`config.mk`:
```
export PLATFORM = ihp-sg13g2
export DESIGN_NAME = bcd_stopwatch_flat
export DESIGN_NICKNAME = d
export VERILOG_FILES = /design/src/rtl/bcd_stopwatch_if.sv /design/src/rtl/bcd_stopwatch.sv /design/src/flat_wrapper.sv
export SDC_FILE = /design/constraint.sdc
export NUM_CORES = 1
export LEC_CHECK = 0
export ABC_AREA = 0
export ABC_CLOCK_PERIOD_IN_PS = 2300
export BUFFER_PORTS_ARGS = -buffer_cell sg13g2_buf_2
export CAP_MARGIN = 20
export CORE_UTILIZATION = 58
export CTS_CLUSTER_SIZE = 8
export DETAILED_ROUTE_END_ITERATION = 6
export MAX_ROUTING_LAYER = Metal4
export PLACE_DENSITY = 0.87
export SYNTH_ARGS = -nofsm -noshare
export SYNTH_HDL_FRONTEND = slang
export SYNTH_SLANG_ARGS = --single-unit
```
`constraint.sdc`:
```
create_clock -name clk_i -period 2.3 [get_ports clk_i]
set_input_delay 0.115 -clock clk_i [delete_from_list [all_inputs] [get_ports clk_i]]
set_output_delay 0.115 -clock clk_i [all_outputs]
set_load 0.01 [all_outputs]
```
`src/rtl/bcd_stopwatch_if.sv`:
```
// Button inputs and BCD digit outputs of the stopwatch, grouped for the ports.
// With BCD_STOPWATCH_COUNTDOWN_EN defined the count-direction input `down` is present.
interface bcd_stopwatch_if;
    logic       btn_start;
    logic       btn_clr;
`ifdef BCD_STOPWATCH_COUNTDOWN_EN
    logic       down;
`endif
    logic [3:0] data0;
    logic [3:0] data1;
    logic [3:0] data2;
    logic [3:0] data3;
    logic       running;
    logic       ovf;

`ifdef BCD_STOPWATCH_COUNTDOWN_EN
    modport master (output btn_start, btn_clr, down,
                    input  data0, data1, data2, data3, running, ovf);
    modport slave  (input  btn_start, btn_clr, down,
                    output data0, data1, data2, data3, running, ovf);
`else
    modport master (output btn_start, btn_clr,
                    input  data0, data1, data2, data3, running, ovf);
    modport slave  (input  btn_start, btn_clr,
                    output data0, data1, data2, data3, running, ovf);
`endif
endinterface

```
`src/rtl/bcd_stopwatch.sv`:
```
// 4-digit BCD stopwatch with synchronised start/pause and clear buttons.
// Optional feature macro: BCD_STOPWATCH_COUNTDOWN_EN (adds BCD down-count via `down`).
module bcd_stopwatch #(
    parameter int CLK_HZ      = 50_000_000,
    parameter int TICK_HZ     = 100,
    parameter int SYNC_STAGES = 2
) (
    input  logic           clk_i,
    input  logic           rst_i,
    bcd_stopwatch_if.slave sw
);
    localparam int            DIV        = CLK_HZ / TICK_HZ;
    localparam int            PW         = (DIV > 1) ? $clog2(DIV) : 1;
    localparam logic [PW-1:0] PRESC_LAST = PW'(DIV - 1);

    typedef enum logic [1:0] {IDLE, RUN, PAUSE} state_e;

    logic [SYNC_STAGES-1:0] start_sync_q, clr_sync_q;
    logic                   start_edge_q, clr_edge_q;
    logic                   start_pulse, clr_pulse;

    state_e          state_q, state_d;
    logic [PW-1:0]   presc_q, presc_d;
    logic [3:0][3:0] digit_q, digit_d;
    logic            ovf_q, ovf_d;
    logic            running_q;
    logic            tick;
    logic            carry;
    logic            count_down;

`ifdef BCD_STOPWATCH_COUNTDOWN_EN
    assign count_down = sw.down;
`else
    assign count_down = 1'b0;
`endif

    // Pulse lasts exactly one cycle: the edge flop catches up on the next clock.
    assign start_pulse = start_sync_q[SYNC_STAGES-1] & ~start_edge_q;
    assign clr_pulse   = clr_sync_q[SYNC_STAGES-1]   & ~clr_edge_q;

    // NOTE: every flop, including the digit array, is async-reset so an abort
    // mid-count leaves no partial state; sequential state uses <= only.
    always_ff @(posedge clk_i or posedge rst_i) begin
        if (rst_i) begin
            start_sync_q <= '0;
            clr_sync_q   <= '0;
            start_edge_q <= 1'b0;
            clr_edge_q   <= 1'b0;
            state_q      <= IDLE;
            presc_q      <= '0;
            digit_q      <= '0;
            ovf_q        <= 1'b0;
            running_q    <= 1'b0;
        end else begin
            start_sync_q <= {start_sync_q[SYNC_STAGES-2:0], sw.btn_start};
            clr_sync_q   <= {clr_sync_q[SYNC_STAGES-2:0], sw.btn_clr};
            start_edge_q <= start_sync_q[SYNC_STAGES-1];
            clr_edge_q   <= clr_sync_q[SYNC_STAGES-1];
            state_q      <= state_d;
            presc_q      <= presc_d;
            digit_q      <= digit_d;
            ovf_q        <= ovf_d;
            running_q    <= (state_d == RUN);
        end
    end

    // NOTE: all outputs of this block get a default first, so no path infers a latch.
    always_comb begin
        state_d = state_q;
        presc_d = presc_q;
        digit_d = digit_q;
        ovf_d   = ovf_q;
        tick    = 1'b0;
        carry   = 1'b1;

        if (clr_pulse) begin
            state_d = IDLE;
            presc_d = '0;
            digit_d = '0;
            ovf_d   = 1'b0;
        end else begin
            if (start_pulse) begin
                case (state_q)
                    IDLE:    state_d = RUN;
                    RUN:     state_d = PAUSE;
                    PAUSE:   state_d = RUN;
                    default: state_d = IDLE;
                endcase
            end

            case (state_q)
                RUN: begin
                    if (presc_q == PRESC_LAST) begin
                        presc_d = '0;
                        tick    = 1'b1;
                    end else begin
                        presc_d = presc_q + PW'(1);
                    end
                end
                PAUSE:   presc_d = presc_q;
                default: presc_d = '0;
            endcase

            // Ripple carry/borrow: each digit only moves while the lower ones wrapped.
            if (tick) begin
                for (int i = 0; i < 4; i++) begin
                    if (carry) begin
                        if (count_down) begin
                            if (digit_q[i] == 4'd0) digit_d[i] = 4'd9;
                            else begin
                                digit_d[i] = digit_q[i] - 4'd1;
                                carry      = 1'b0;
                            end
                        end else begin
                            if (digit_q[i] == 4'd9) digit_d[i] = 4'd0;
                            else begin
                                digit_d[i] = digit_q[i] + 4'd1;
                                carry      = 1'b0;
                            end
                        end
                    end
                end
                if (carry) ovf_d = 1'b1;
            end
        end
    end

    assign sw.data0   = digit_q[0];
    assign sw.data1   = digit_q[1];
    assign sw.data2   = digit_q[2];
    assign sw.data3   = digit_q[3];
    assign sw.running = running_q;
    assign sw.ovf     = ovf_q;
endmodule

```
`src/flat_wrapper.sv`:
```
// flat-port wrapper written by rule: the top's interface ports become plain ports
module bcd_stopwatch_flat 
#(
    parameter int CLK_HZ      = 50_000_000,
    parameter int TICK_HZ     = 100,
    parameter int SYNC_STAGES = 2
)
  (clk_i, rst_i, sw_btn_start, sw_btn_clr, sw_data0, sw_data1, sw_data2, sw_data3, sw_running, sw_ovf);
  bcd_stopwatch_if sw_i ();
  input  logic clk_i;
  input  logic rst_i;
  input wire logic [$bits(sw_i.btn_start)-1:0] sw_btn_start;
  input wire logic [$bits(sw_i.btn_clr)-1:0] sw_btn_clr;
  output wire logic [$bits(sw_i.data0)-1:0] sw_data0;
  output wire logic [$bits(sw_i.data1)-1:0] sw_data1;
  output wire logic [$bits(sw_i.data2)-1:0] sw_data2;
  output wire logic [$bits(sw_i.data3)-1:0] sw_data3;
  output wire logic [$bits(sw_i.running)-1:0] sw_running;
  output wire logic [$bits(sw_i.ovf)-1:0] sw_ovf;
  assign sw_i.btn_start = sw_btn_start;
  assign sw_i.btn_clr = sw_btn_clr;
  assign sw_data0 = sw_i.data0;
  assign sw_data1 = sw_i.data1;
  assign sw_data2 = sw_i.data2;
  assign sw_data3 = sw_i.data3;
  assign sw_running = sw_i.running;
  assign sw_ovf = sw_i.ovf;
  bcd_stopwatch #(.CLK_HZ(CLK_HZ), .TICK_HZ(TICK_HZ), .SYNC_STAGES(SYNC_STAGES)) u_core (.clk_i(clk_i), .rst_i(rst_i), .sw(sw_i));
endmodule
```
==> key figures, run 1 <==
Route
  • Post-DR wirelength/cell: about 22 um
  • Via count: approximately 2000
  • DRT Wirelength: a little under 7000 um
  • Number of DRC markers in iteration 0: roughly 160
  • DRT Pass-1 Iters: 4
  • DR DRC count: 0
  • Antenna Nets Post-Route: 0
  • Routed vias/inst: ~6.5

Placement
  • Placed cell area: 4470 um^2
  • Port bufs: 21
  • Final GP Congestion: between 0.5 and 0.6
  • DP HPWL: 5000 um
  • Dpl cells: between 200 and 300

Power
  • Max IR drop VDD: 4.28 mV
  • Clock power frac: 0.208
  • Sw Ratio: 0.158
  • Flop pwr share: 0.726
  • Leakage: roughly 0.17 uW
  • Combinational power share: 0.065
  • PwrDens: around 320 nW/um^2
  • Total power: 1500 uW
  • Sw Pwr: around 240 uW
  • Int Power: between 1000 and 1500 uW

STA
  • Final Skew: approximately 6.6 ps
  • Max-fanout violation count: 0
  • Period utilization: 0.665
  • Setup_tns: 0 ps
  • RSZ-0062 raised after global routing: no
  • Worst-margin pin slew: around 530 ps
  • Setup Viol. Count Final: 0
  • Fmax: 653 MHz
  • Final critical-path required period: 1530 ps
  • Fin. max-slew vios: 0
  • Slew HR: 0.787
  • Final hold vios: 0

Worst setup path
  • Crit path from: u_core.presc_q[8]
  • End of the critical path: u_core.sw.ovf
  • Max incr delay on CP: 300 ps
  • Delay-heaviest family, CP: simple AND/OR/NAND/NOR gates
  • Setup crit end kind: register
  • Required @ worst endpoint: approximately 2400 ps
  • Crit-path max FO: 6
  • CP Cell Sequence: inv_1, nor4_1, and4_1, nand4_1, or3_1, a21oi_2
  • Path depth of the worst reg2reg path: 6
  • R2R setup slack: slightly below 800 ps
  • Critical path's slowest cell: nand4_1
  • Buf/Inv on CP: 1
  • Worst R2R Start: u_core.presc_q[8]
  • Arrival @ worst endpoint: approximately 1600 ps
  • CP Class: register to register
  • Crit path depth: 6
  • Reg2Reg Capture Point: u_core.sw.ovf
  • Startpoint types: register

Synth
  • Sequential area share after synthesis: 0.519
  • Syn Nets: 266
  • Yosys reg bits: 45
  • Most common flop cell mapped by yosys: dfrbpq_1
  • Synth Instances: 262
  • Syn avg cell area: 16.2 um^2
  • Post-synth top area share: 0.519
  • Synthesized area: between 4000 and 5000 um^2
  • Cell taking the most area after synthesis: dfrbpq_1
  • Synth area leaders: dfrbpq_1, o21ai_1, nand2_1, a21oi_1, and4_1
  • Yosys warning count: 1
  • Yosys cell types: 29

Clocking
  • H-Tree Depth: 3
  • CTS clk-pin slew, worst paths: around 40 ps
  • CTS buffer count: 9
  • Clk buf depth: 2
  • Clock Latency Late Sink: approximately 230 ps
  • TritonCTS clock tree: built
  • Clock tree root driver cell: buf_4
  • Clk sink count: 45

Floorplanning
  • Number of core rows: 22
  • Initial Util: 0.601
  • Ports: 22
  • Core footprint: ~7100 um^2
  • Die H: ~120 um
  • Die Wd: around 120 um
  • Tapcells: 0
  • Die area: roughly 15000 um^2

Final layout
  • N_diodes: 0
  • Commonest non-fill, non-tap cell in the layout: dfrbpq_1
  • Share of cells above drive strength 1: 0.109
  • Commonest cells after routing, fill and taps aside: dfrbpq_1, o21ai_1, inv_1, nand2_1, buf_2
  • Layout area overhead: 9.39%
  • Nets: 306
  • Fillcell total: around 350
  • Non-filler cells, final: 303
  • Finished layout cell area: between 4000 and 5000 um^2

GRT
  • GRT Resource Usage Total: 0.0958
  • Maximum number of pins on one net before global-route repair: 9
  • First-pass GRT wire length: roughly 11000 um
  • Gr ovfl total: 0
  • Vias in the first global route: ~1900
  • Initial antenna violation count: 0

Min path
  • Min-Delay Path Class: input port to asynchronous set/reset pin

Status
  • Status: finished, final reports clean

Job
  • Max-Cap Viols: 0
state kept, by name, indices dropped and copies added, names as in the netlist:
signal / cells
u_core.clr_edge_q: 1
u_core.start_sync_q: 2
u_core.clr_sync_q: 2
u_core.presc_q: 19
u_core.sw.ovf: 1
u_core.sw.data2: 4
u_core.sw.data1: 4
u_core.state_q: 2
u_core.start_edge_q: 1
u_core.sw.data3: 4
u_core.sw.data0: 4
u_core.sw.running: 1
worst min-delay path by stage:
stage,endpoint,slack [ps]
6_report,u_core.start_sync_q[1],200
5_1_grt,u_core.clr_sync_q[0],190
4_1_cts,u_core.clr_sync_q[0],200
3_5_place_dp,u_core.clr_sync_q[1],190
3_3_place_gp,u_core.clr_sync_q[1],190
2_1_floorplan,u_core.clr_sync_q[0],150
per-stage QoR:
step | setup WS, ps | hold WS, ps | utilization
2_1_floorplan | 984 | 147 | -
3_3_place_gp | 863 | 186 | 0.633
3_5_place_dp | 837 | 188 | 0.633
4_1_cts | 820 | 201 | 0.658
5_1_grt | 679 | 192 | 0.658
6_report | 770 | 197 | 0.658
cell usage after synthesis, types with 3 or more instances:
| cell | number |
|---|---|
| nand3_1 | 12 |
| and4_1 | 9 |
| xnor2_1 | 4 |
| xor2_1 | 4 |
| a22oi_1 | 3 |
| nor3_1 | 9 |
| and2_1 | 3 |
| nand2_1 | 21 |
| o21ai_1 | 35 |
| nor2_1 | 18 |
| nand2b_1 | 7 |
| a21o_1 | 5 |
| or4_1 | 4 |
| nand4_1 | 9 |
| a21oi_1 | 15 |
| buf_1 | 9 |
| dfrbpq_1 | 45 |
| inv_1 | 19 |
| nor2b_1 | 13 |
| nor4_1 | 5 |
power by group through the flow:
stage               Combinational, uW  Sequential [uW]  Clock [uW]
detailed placement               95.7             1100           0
global placement                 92.7             1100           0
CTS                              98.1             1090         324
finish                           97.7             1090         312
global route                      109             1090         360
floorplan                        68.2             1100           0
repair_timing:
| action | CTS | global route |
|---|---|---|
| hold buffers | 2 | 0 |
| resized for setup | 0 | 0 |
| setup buffers | 0 | 0 |
| hold endpoints to repair | 2 | 0 |
layer usage:
layer,track usage,routed length (um),vias to the layer above
Metal2,0.181,3620,886
Metal1,-,-,1038
Metal5,-,0,-
Metal4,0.000657,254,0
Metal3,0.103,2860,58
final cells by class:
cell class | count | area (um^2) | share of cell area
clock inverters | 3 | 16.3 | 0.00351
clock buffers | 9 | 131 | 0.0281
repair buffers | 40 | 347 | 0.0746
inverters | 19 | 103 | 0.0222
flip-flops and latches | 45 | 2200 | 0.474
multi-input cells | 187 | 1850 | 0.397
kinds of logic after synthesis:
family	after synthesis	share of synthesized area
buf+inv	30	0.0465
compound gates	60	0.136
mux	1	0.00427
xor+xnor	8	0.0273
flops	45	0.519
simple gates	118	0.267
(Power assumes the default switching activity.)
==> inputs of run 2 (changes only) <==
--- a/config.mk
+++ b/config.mk
@@ -6,14 +6,15 @@
 export NUM_CORES = 1
 export LEC_CHECK = 0
 export ABC_AREA = 0
-export ABC_CLOCK_PERIOD_IN_PS = 2300
+export ABC_CLOCK_PERIOD_IN_PS = 1300
 export BUFFER_PORTS_ARGS = -buffer_cell sg13g2_buf_2
 export CAP_MARGIN = 20
-export CORE_UTILIZATION = 58
+export CORE_ASPECT_RATIO = 2
+export CORE_UTILIZATION = 53
 export CTS_CLUSTER_SIZE = 8
 export DETAILED_ROUTE_END_ITERATION = 6
 export MAX_ROUTING_LAYER = Metal4
-export PLACE_DENSITY = 0.87
+export PLACE_DENSITY = 0.84
 export SYNTH_ARGS = -nofsm -noshare
 export SYNTH_HDL_FRONTEND = slang
 export SYNTH_SLANG_ARGS = --single-unit
==> constraint.sdc (replaced) <==
create_clock -name clk_i -period 1.3 [get_ports clk_i]
set_input_delay 0.065 -clock clk_i [delete_from_list [all_inputs] [get_ports clk_i]]
set_output_delay 0.065 -clock clk_i [all_outputs]
set_load 0.01 [all_outputs]
==> run 2 against run 1 <==
Net effect:
- first-iteration DRC count increased by 15%
- highest routed layer unchanged
- final cell count increased by 18%
- largest cell class unchanged
- critical path type unchanged
- critical path depth increased by 1
- register-to-register slack got worse by 750 ps
==> key figures, run 2 (synthesis gave the netlist of run 1 again) <==
Placement
  • Port bufs: 21
  • Placed cell area: 4760 um^2
  • DP HPWL: roughly 6300 um
  • Dpl cells: approximately 330
  • Final GP Congestion: ~0.53

Final layout
  • Layout area overhead: 23.4%
  • Max reg flops: 19
  • Commonest non-fill, non-tap cell in the layout: buf_1
  • Non-filler cells, final: roughly 360
  • Biggest register: u_core.presc_q
  • Final core utilization: 0.668
  • Commonest cells after routing, fill and taps aside: buf_1, o21ai_1, dfrbpq_1, buf_2
  • Nets: 360
  • Finished layout cell area: between 5000 and 6000 um^2
  • N_diodes: 0
  • Fillcell total: between 300 and 400
  • Share of cells above drive strength 1: 0.218

STA
  • Max-fanout violation count: 0
  • Period utilization: 0.981
  • Fmax: 784 MHz
  • Final Skew: 5.66 ps
  • Slew HR: 0.913
  • Setup_tns: 0 ps
  • Worst-margin pin slew: 218 ps
  • Fin. max-slew vios: 0
  • RSZ-0062 raised after global routing: yes
  • Setup Viol. Count Final: 0
  • Final hold vios: 0
  • Final critical-path required period: 1280 ps

Floorplanning
  • Ports: 22
  • Core footprint: ~8000 um^2
  • Initial Util: 0.542
  • Die H: approximately 160 um
  • Number of core rows: 33
  • Die Wd: between 90 and 100 um
  • Tapcells: 0
  • Die area: around 16000 um^2

Worst setup path
  • Arrival @ worst endpoint: about 1400 ps
  • Max incr delay on CP: ~240 ps
  • CP Class: register to register
  • Crit path from: u_core.presc_q[18]
  • Delay-heaviest family, CP: simple AND/OR/NAND/NOR gates
  • Required @ worst endpoint: 1410 ps
  • Buf/Inv on CP: 1
  • Worst R2R Start: u_core.presc_q[18]
  • Crit-path max FO: 6
  • Startpoint types: register
  • CP Cell Sequence: nand3_1, nor4_2, and4_2, nand4_1, buf_2, or3_1, a21oi_2
  • Critical path's slowest cell: and4_2
  • Setup crit end kind: register

GRT
  • Initial antenna violation count: 0
  • Maximum number of pins on one net before global-route repair: 9
  • First-pass GRT wire length: 13000 um
  • Vias in the first global route: a little over 2000
  • GRT Resource Usage Total: 0.107
  • Gr ovfl total: 0

Clocking
  • Clk sink count: between 40 and 50
  • CTS buffer count: 9
  • TritonCTS clock tree: built
  • Clock Latency Late Sink: between 200 and 250 ps
  • Clock tree root driver cell: buf_4
  • Clk buf depth: 2
  • CTS clk-pin slew, worst paths: about 40 ps
  • H-Tree Depth: 3

Status
  • Status: finished, final reports clean

Min path
  • Min-Delay Path Class: input port to asynchronous set/reset pin

Power
  • Leakage: ~0.19 uW
  • Max IR drop VDD: between 5 and 6 mV
  • PwrDens: slightly above 500 nW/um^2

Route
  • DRT Wirelength: between 8000 and 9000 um
  • Number of DRC markers in iteration 0: between 150 and 200
  • DRT Pass-1 Iters: 4
  • Routed vias/inst: 6.32
  • Antenna Nets Post-Route: 0
  • DR DRC count: 0
  • Via count: roughly 2300
  • Post-DR wirelength/cell: between 20 and 25 um

Job
  • Max-Cap Viols: 0
-- run 2: changes by cell type in the layout (fill, tap and decap cells not counted), sizes merged --
cell and change:
buf +54
-- run 2: where the power goes --
part / switching, uW / total [uW] / internal [uW]
logic: 133 / 222 / 88.7
registers: 12.6 / 1920 / 1910
clock network: 297 / 558 / 261
total: 443 / 2700 / 2260
-- run 2: metal layers --
| metal | vias to the layer above | share of wire | wire length [um] | GRT usage |
|---|---|---|---|---|
| Metal1 | 1147 | - | - | - |
| Metal2 | 989 | 0.58 | 4920 | 0.242 |
| Metal3 | 120 | 0.32 | 2710 | 0.0822 |
| Metal4 | 0 | 0.11 | 900 | 0.00486 |
| Metal5 | - | 0 | 0 | - |
-- run 2: layout make-up --
| type | count | area, um^2 | area share |
|---|---|---|---|
| clock buffers | 9 | 131 | 0.0249 |
| multi-input cells | 187 | 1950 | 0.371 |
| inverters | 19 | 109 | 0.0208 |
| repair buffers | 94 | 809 | 0.154 |
| flip-flops and latches | 45 | 2230 | 0.425 |
| clock inverters | 3 | 16.3 | 0.00312 |
-- run 2: worst paths after layout --
path	to	slack, ps	cells past startpoint
max in group asynchronous	u_core.presc_q[1]	810	4
min	u_core.start_sync_q[1]	170	2
min in group clk_i	u_core.start_sync_q[1]	200	0
max	u_core.sw.ovf	20	7
max reg2reg	u_core.sw.ovf	20	7
min reg2reg	u_core.start_sync_q[1]	200	0
-- run 2: worst register-to-register path: cells and delay by family, from the launching register on --
family	cells	stage delay, ps
flops	1	210
simple gates	5	750
buf+inv	1	130
compound gates	1	70
-- run 2: through the flow --
step | hold slack [ps] | worst slack, ps | total power, uW
6_report | 170 | 24.2 | 2700
4_1_cts | 170 | 1.20 | 2700
5_1_grt | 168 | -38.1 | 2800
3_5_place_dp | 156 | -53.0 | 2140
3_3_place_gp | 156 | -25.7 | 2140
2_1_floorplan | 97.2 | 5.18 | 2070
-- run 2: timing repair --
| action | 4_1_cts | 5_1_grt |
|---|---|---|
| endpoints found under the hold margin | 2 | 0 |
| hold buffers | 2 | 0 |
| endpoints found under the setup margin | 13 | 26 |
| setup buffers | 0 | 17 |
| resized for setup | 6 | 35 |
| pin swaps | 0 | 19 |
==> inputs of run 3 (changes only) <==
--- a/config.mk
+++ b/config.mk
@@ -13,6 +13,7 @@
 export CORE_UTILIZATION = 53
 export CTS_CLUSTER_SIZE = 8
 export DETAILED_ROUTE_END_ITERATION = 6
+export GPL_TIMING_DRIVEN = 0
 export MAX_ROUTING_LAYER = Metal4
 export PLACE_DENSITY = 0.84
 export SYNTH_ARGS = -nofsm -noshare
==> run 3 against run 2 <==
Net effect:
- the run now ends with negative setup slack unresolved
- worst hold slack improved by 31 ps
- setup slack got worse by 77 ps
- non-clock buffer count shrank 1
- wire length is 8.1% higher
- critical path depth rose by 2
- final area increased by 0.97%
- register-to-register slack worse by 80 ps
- sequential cell count unchanged
- count of clock-buffer cells in the layout is the same
- die area is the same
- combinational power up 11%
==> key figures, run 3 (synthesis gave the netlist of run 1 again) <==
Worst setup path
  • Required @ worst endpoint: about 1400 ps
  • CP Cell Sequence: nand3_1, nor4_2, and4_1, buf_2, buf_8, nand3_1, buf_2, nand2_1, a21oi_1
  • Buf/Inv on CP: 3
  • Max incr delay on CP: ~230 ps
  • Delay-heaviest family, CP: simple AND/OR/NAND/NOR gates
  • Path depth of the worst reg2reg path: 9
  • Critical path's slowest cell: dfrbpq_2
  • Setup crit end kind: register
  • CP Class: register to register
  • Crit path depth: 9
  • Startpoint types: register
  • Arrival @ worst endpoint: 1470 ps
  • Crit-path max FO: 8

Clocking
  • CTS buffer count: 9
  • CTS clk-pin slew, worst paths: about 40 ps
  • Clock tree root driver cell: buf_4
  • H-Tree Depth: 3
  • Clk buf depth: 2
  • TritonCTS clock tree: built
  • Clk sink count: 45
  • Clock Latency Late Sink: around 230 ps

GRT
  • Metal3 Use GR: 0.0869
  • Metal2 Use GR: 0.233
  • Gr ovfl total: 0
  • GRT Resource Usage Total: 0.113
  • First-pass GRT wire length: about 14000 um
  • Vias in the first global route: 2152
  • Initial antenna violation count: 0
  • Gr busiest metal: Metal2
  • Maximum number of pins on one net before global-route repair: 9
  • Grt Metal4 use: 0.0279

Route
  • DRT Metal2 WL: roughly 5000 um
  • Antenna Nets Post-Route: 0
  • DR DRC count: 0
  • Via count: about 2300
  • Metal3 WL: roughly 2900 um
  • DRT Pass-1 Iters: 4
  • Metal4 WL: between 1000 and 1500 um
  • DRT Wirelength: 9210 um
  • Number of DRC markers in iteration 0: ~220
  • Routed vias/inst: 6.46
  • Post-DR wirelength/cell: roughly 26 um

STA
  • Final critical-path required period: 1350 ps
  • RSZ-0062 raised after global routing: yes
  • Slew HR: 0.905
  • Period utilization: 1.04
  • Max-fanout violation count: 0
  • Fmax: approximately 740 MHz
  • Fin. max-slew vios: 0
  • Final Worst Setup Slack: -52.7 ps
  • Worst-margin pin slew: roughly 240 ps
  • Setup Viol. Count Final: 9
  • Final hold vios: 0
  • Final Skew: approximately 5 ps

Power
  • Sw Ratio: 0.171
  • PwrDens: slightly above 500 nW/um^2
  • Combinational power share: 0.090
  • Flop pwr share: 0.702
  • Max IR drop VDD: between 5 and 6 mV
  • Sw Pwr: between 400 and 500 uW
  • Leakage: between 0.15 and 0.2 uW
  • Int Power: 2280 uW
  • Clock power frac: 0.208

Final layout
  • Sequential cell area: 2240 um^2
  • Final core utilization: 0.675
  • Commonest cells after routing, fill and taps aside: buf_1, buf_2, o21ai_1, dfrbpq_1
  • Commonest non-fill, non-tap cell in the layout: buf_1
  • Max reg flops: 19
  • Multi-input logic area: around 2000 um^2
  • Nets: 359
  • Non-filler cells, final: ~360
  • Layout area overhead: 24.6%
  • Share of cells above drive strength 1: 0.258
  • Finished layout cell area: around 5300 um^2
  • Biggest register: u_core.presc_q
  • N_diodes: 0
  • Fillcell total: 354

Placement
  • Final GP Congestion: around 0.53
  • Placed cell area: 4570 um^2
  • Port bufs: 21
  • Dpl cells: around 300
  • DP HPWL: 6160 um

Status
  • Status: complete, but fails checks
  • Failing checks: negative setup slack

Floorplanning
  • Number of core rows: 33
  • Core footprint: just under 8000 um^2
  • Die area: roughly 16000 um^2
  • Die H: approximately 160 um
  • Tapcells: 0
  • Die Wd: between 90 and 100 um
  • Initial Util: 0.542
  • Ports: 22

Job
  • Max-Cap Viols: 0

Min path
  • Hold path depth: 0
  • Min-Delay Path Class: register to register
## run 3: cell types whose count changed in the layout (fill, tap and decap cells not counted), sizes merged
cell	previous run	this run
buf	101	100
## run 3: area by class of cell
class,count,area share
Inverter,19,0.0199
Buffer,10,0.0182
Timing Repair Buffer,83,0.143
Multi-Input combinational cell,187,0.368
Clock buffer,9,0.0247
Sequential cell,45,0.423
Clock inverter,3,0.00309
## run 3: power groups by stage
stage / clock (uW) / combinational (uW) / sequential [uW]
3_3_place_gp: 0 / 163 / 1950
4_1_cts: 576 / 219 / 1930
6_report: 573 / 246 / 1930
3_5_place_dp: 0 / 192 / 1950
5_1_grt: 631 / 274 / 1930
2_1_floorplan: 0 / 121 / 1950
## run 3: metrics by stage
stage / setup WS (ps) / TNS, ps / power, uW / hold WS [ps]
6_report: -52.7 / -201 / 2750 / 202
5_1_grt: -98.8 / -1830 / 2830 / 211
4_1_cts: 2.93 / 0 / 2720 / 201
3_5_place_dp: -254 / -5910 / 2140 / 156
3_3_place_gp: -200 / -5400 / 2110 / 156
2_1_floorplan: 5.18 / 0 / 2070 / 97.2
## run 3: timing repair
| item | CTS | global route |
|---|---|---|
| endpoints found under the hold margin | 2 | 0 |
| hold buffers | 2 | 0 |
| setup buffers | 18 | 24 |
| gates resized for setup | 33 | 28 |
| pin swaps | 10 | 22 |
| setup endpoints to repair | 36 | 35 |
## run 3: worst paths after layout
| path | start | to | slack [ps] |
|---|---|---|---|
| min in group asynchronous | rst_i | u_core.sw.data3[3] | 330 |
| max in group asynchronous | rst_i | u_core.sw.data3[2] | 670 |
| worst min-delay path | u_core.clr_sync_q[0] | u_core.clr_sync_q[1] | 200 |
| worst max register to register | u_core.presc_q[4] | u_core.sw.data0[1] | -50 |
| worst min register to register | u_core.clr_sync_q[0] | u_core.clr_sync_q[1] | 200 |
| worst max-delay path | u_core.presc_q[4] | u_core.sw.data0[1] | -50 |
## run 3: per-layer routing
layer   part of all wire  vias to the layer above
Metal5                 0                        -
Metal4              0.15                        0
Metal3              0.31                      134
Metal2              0.54                     1023
Metal1                 -                     1144
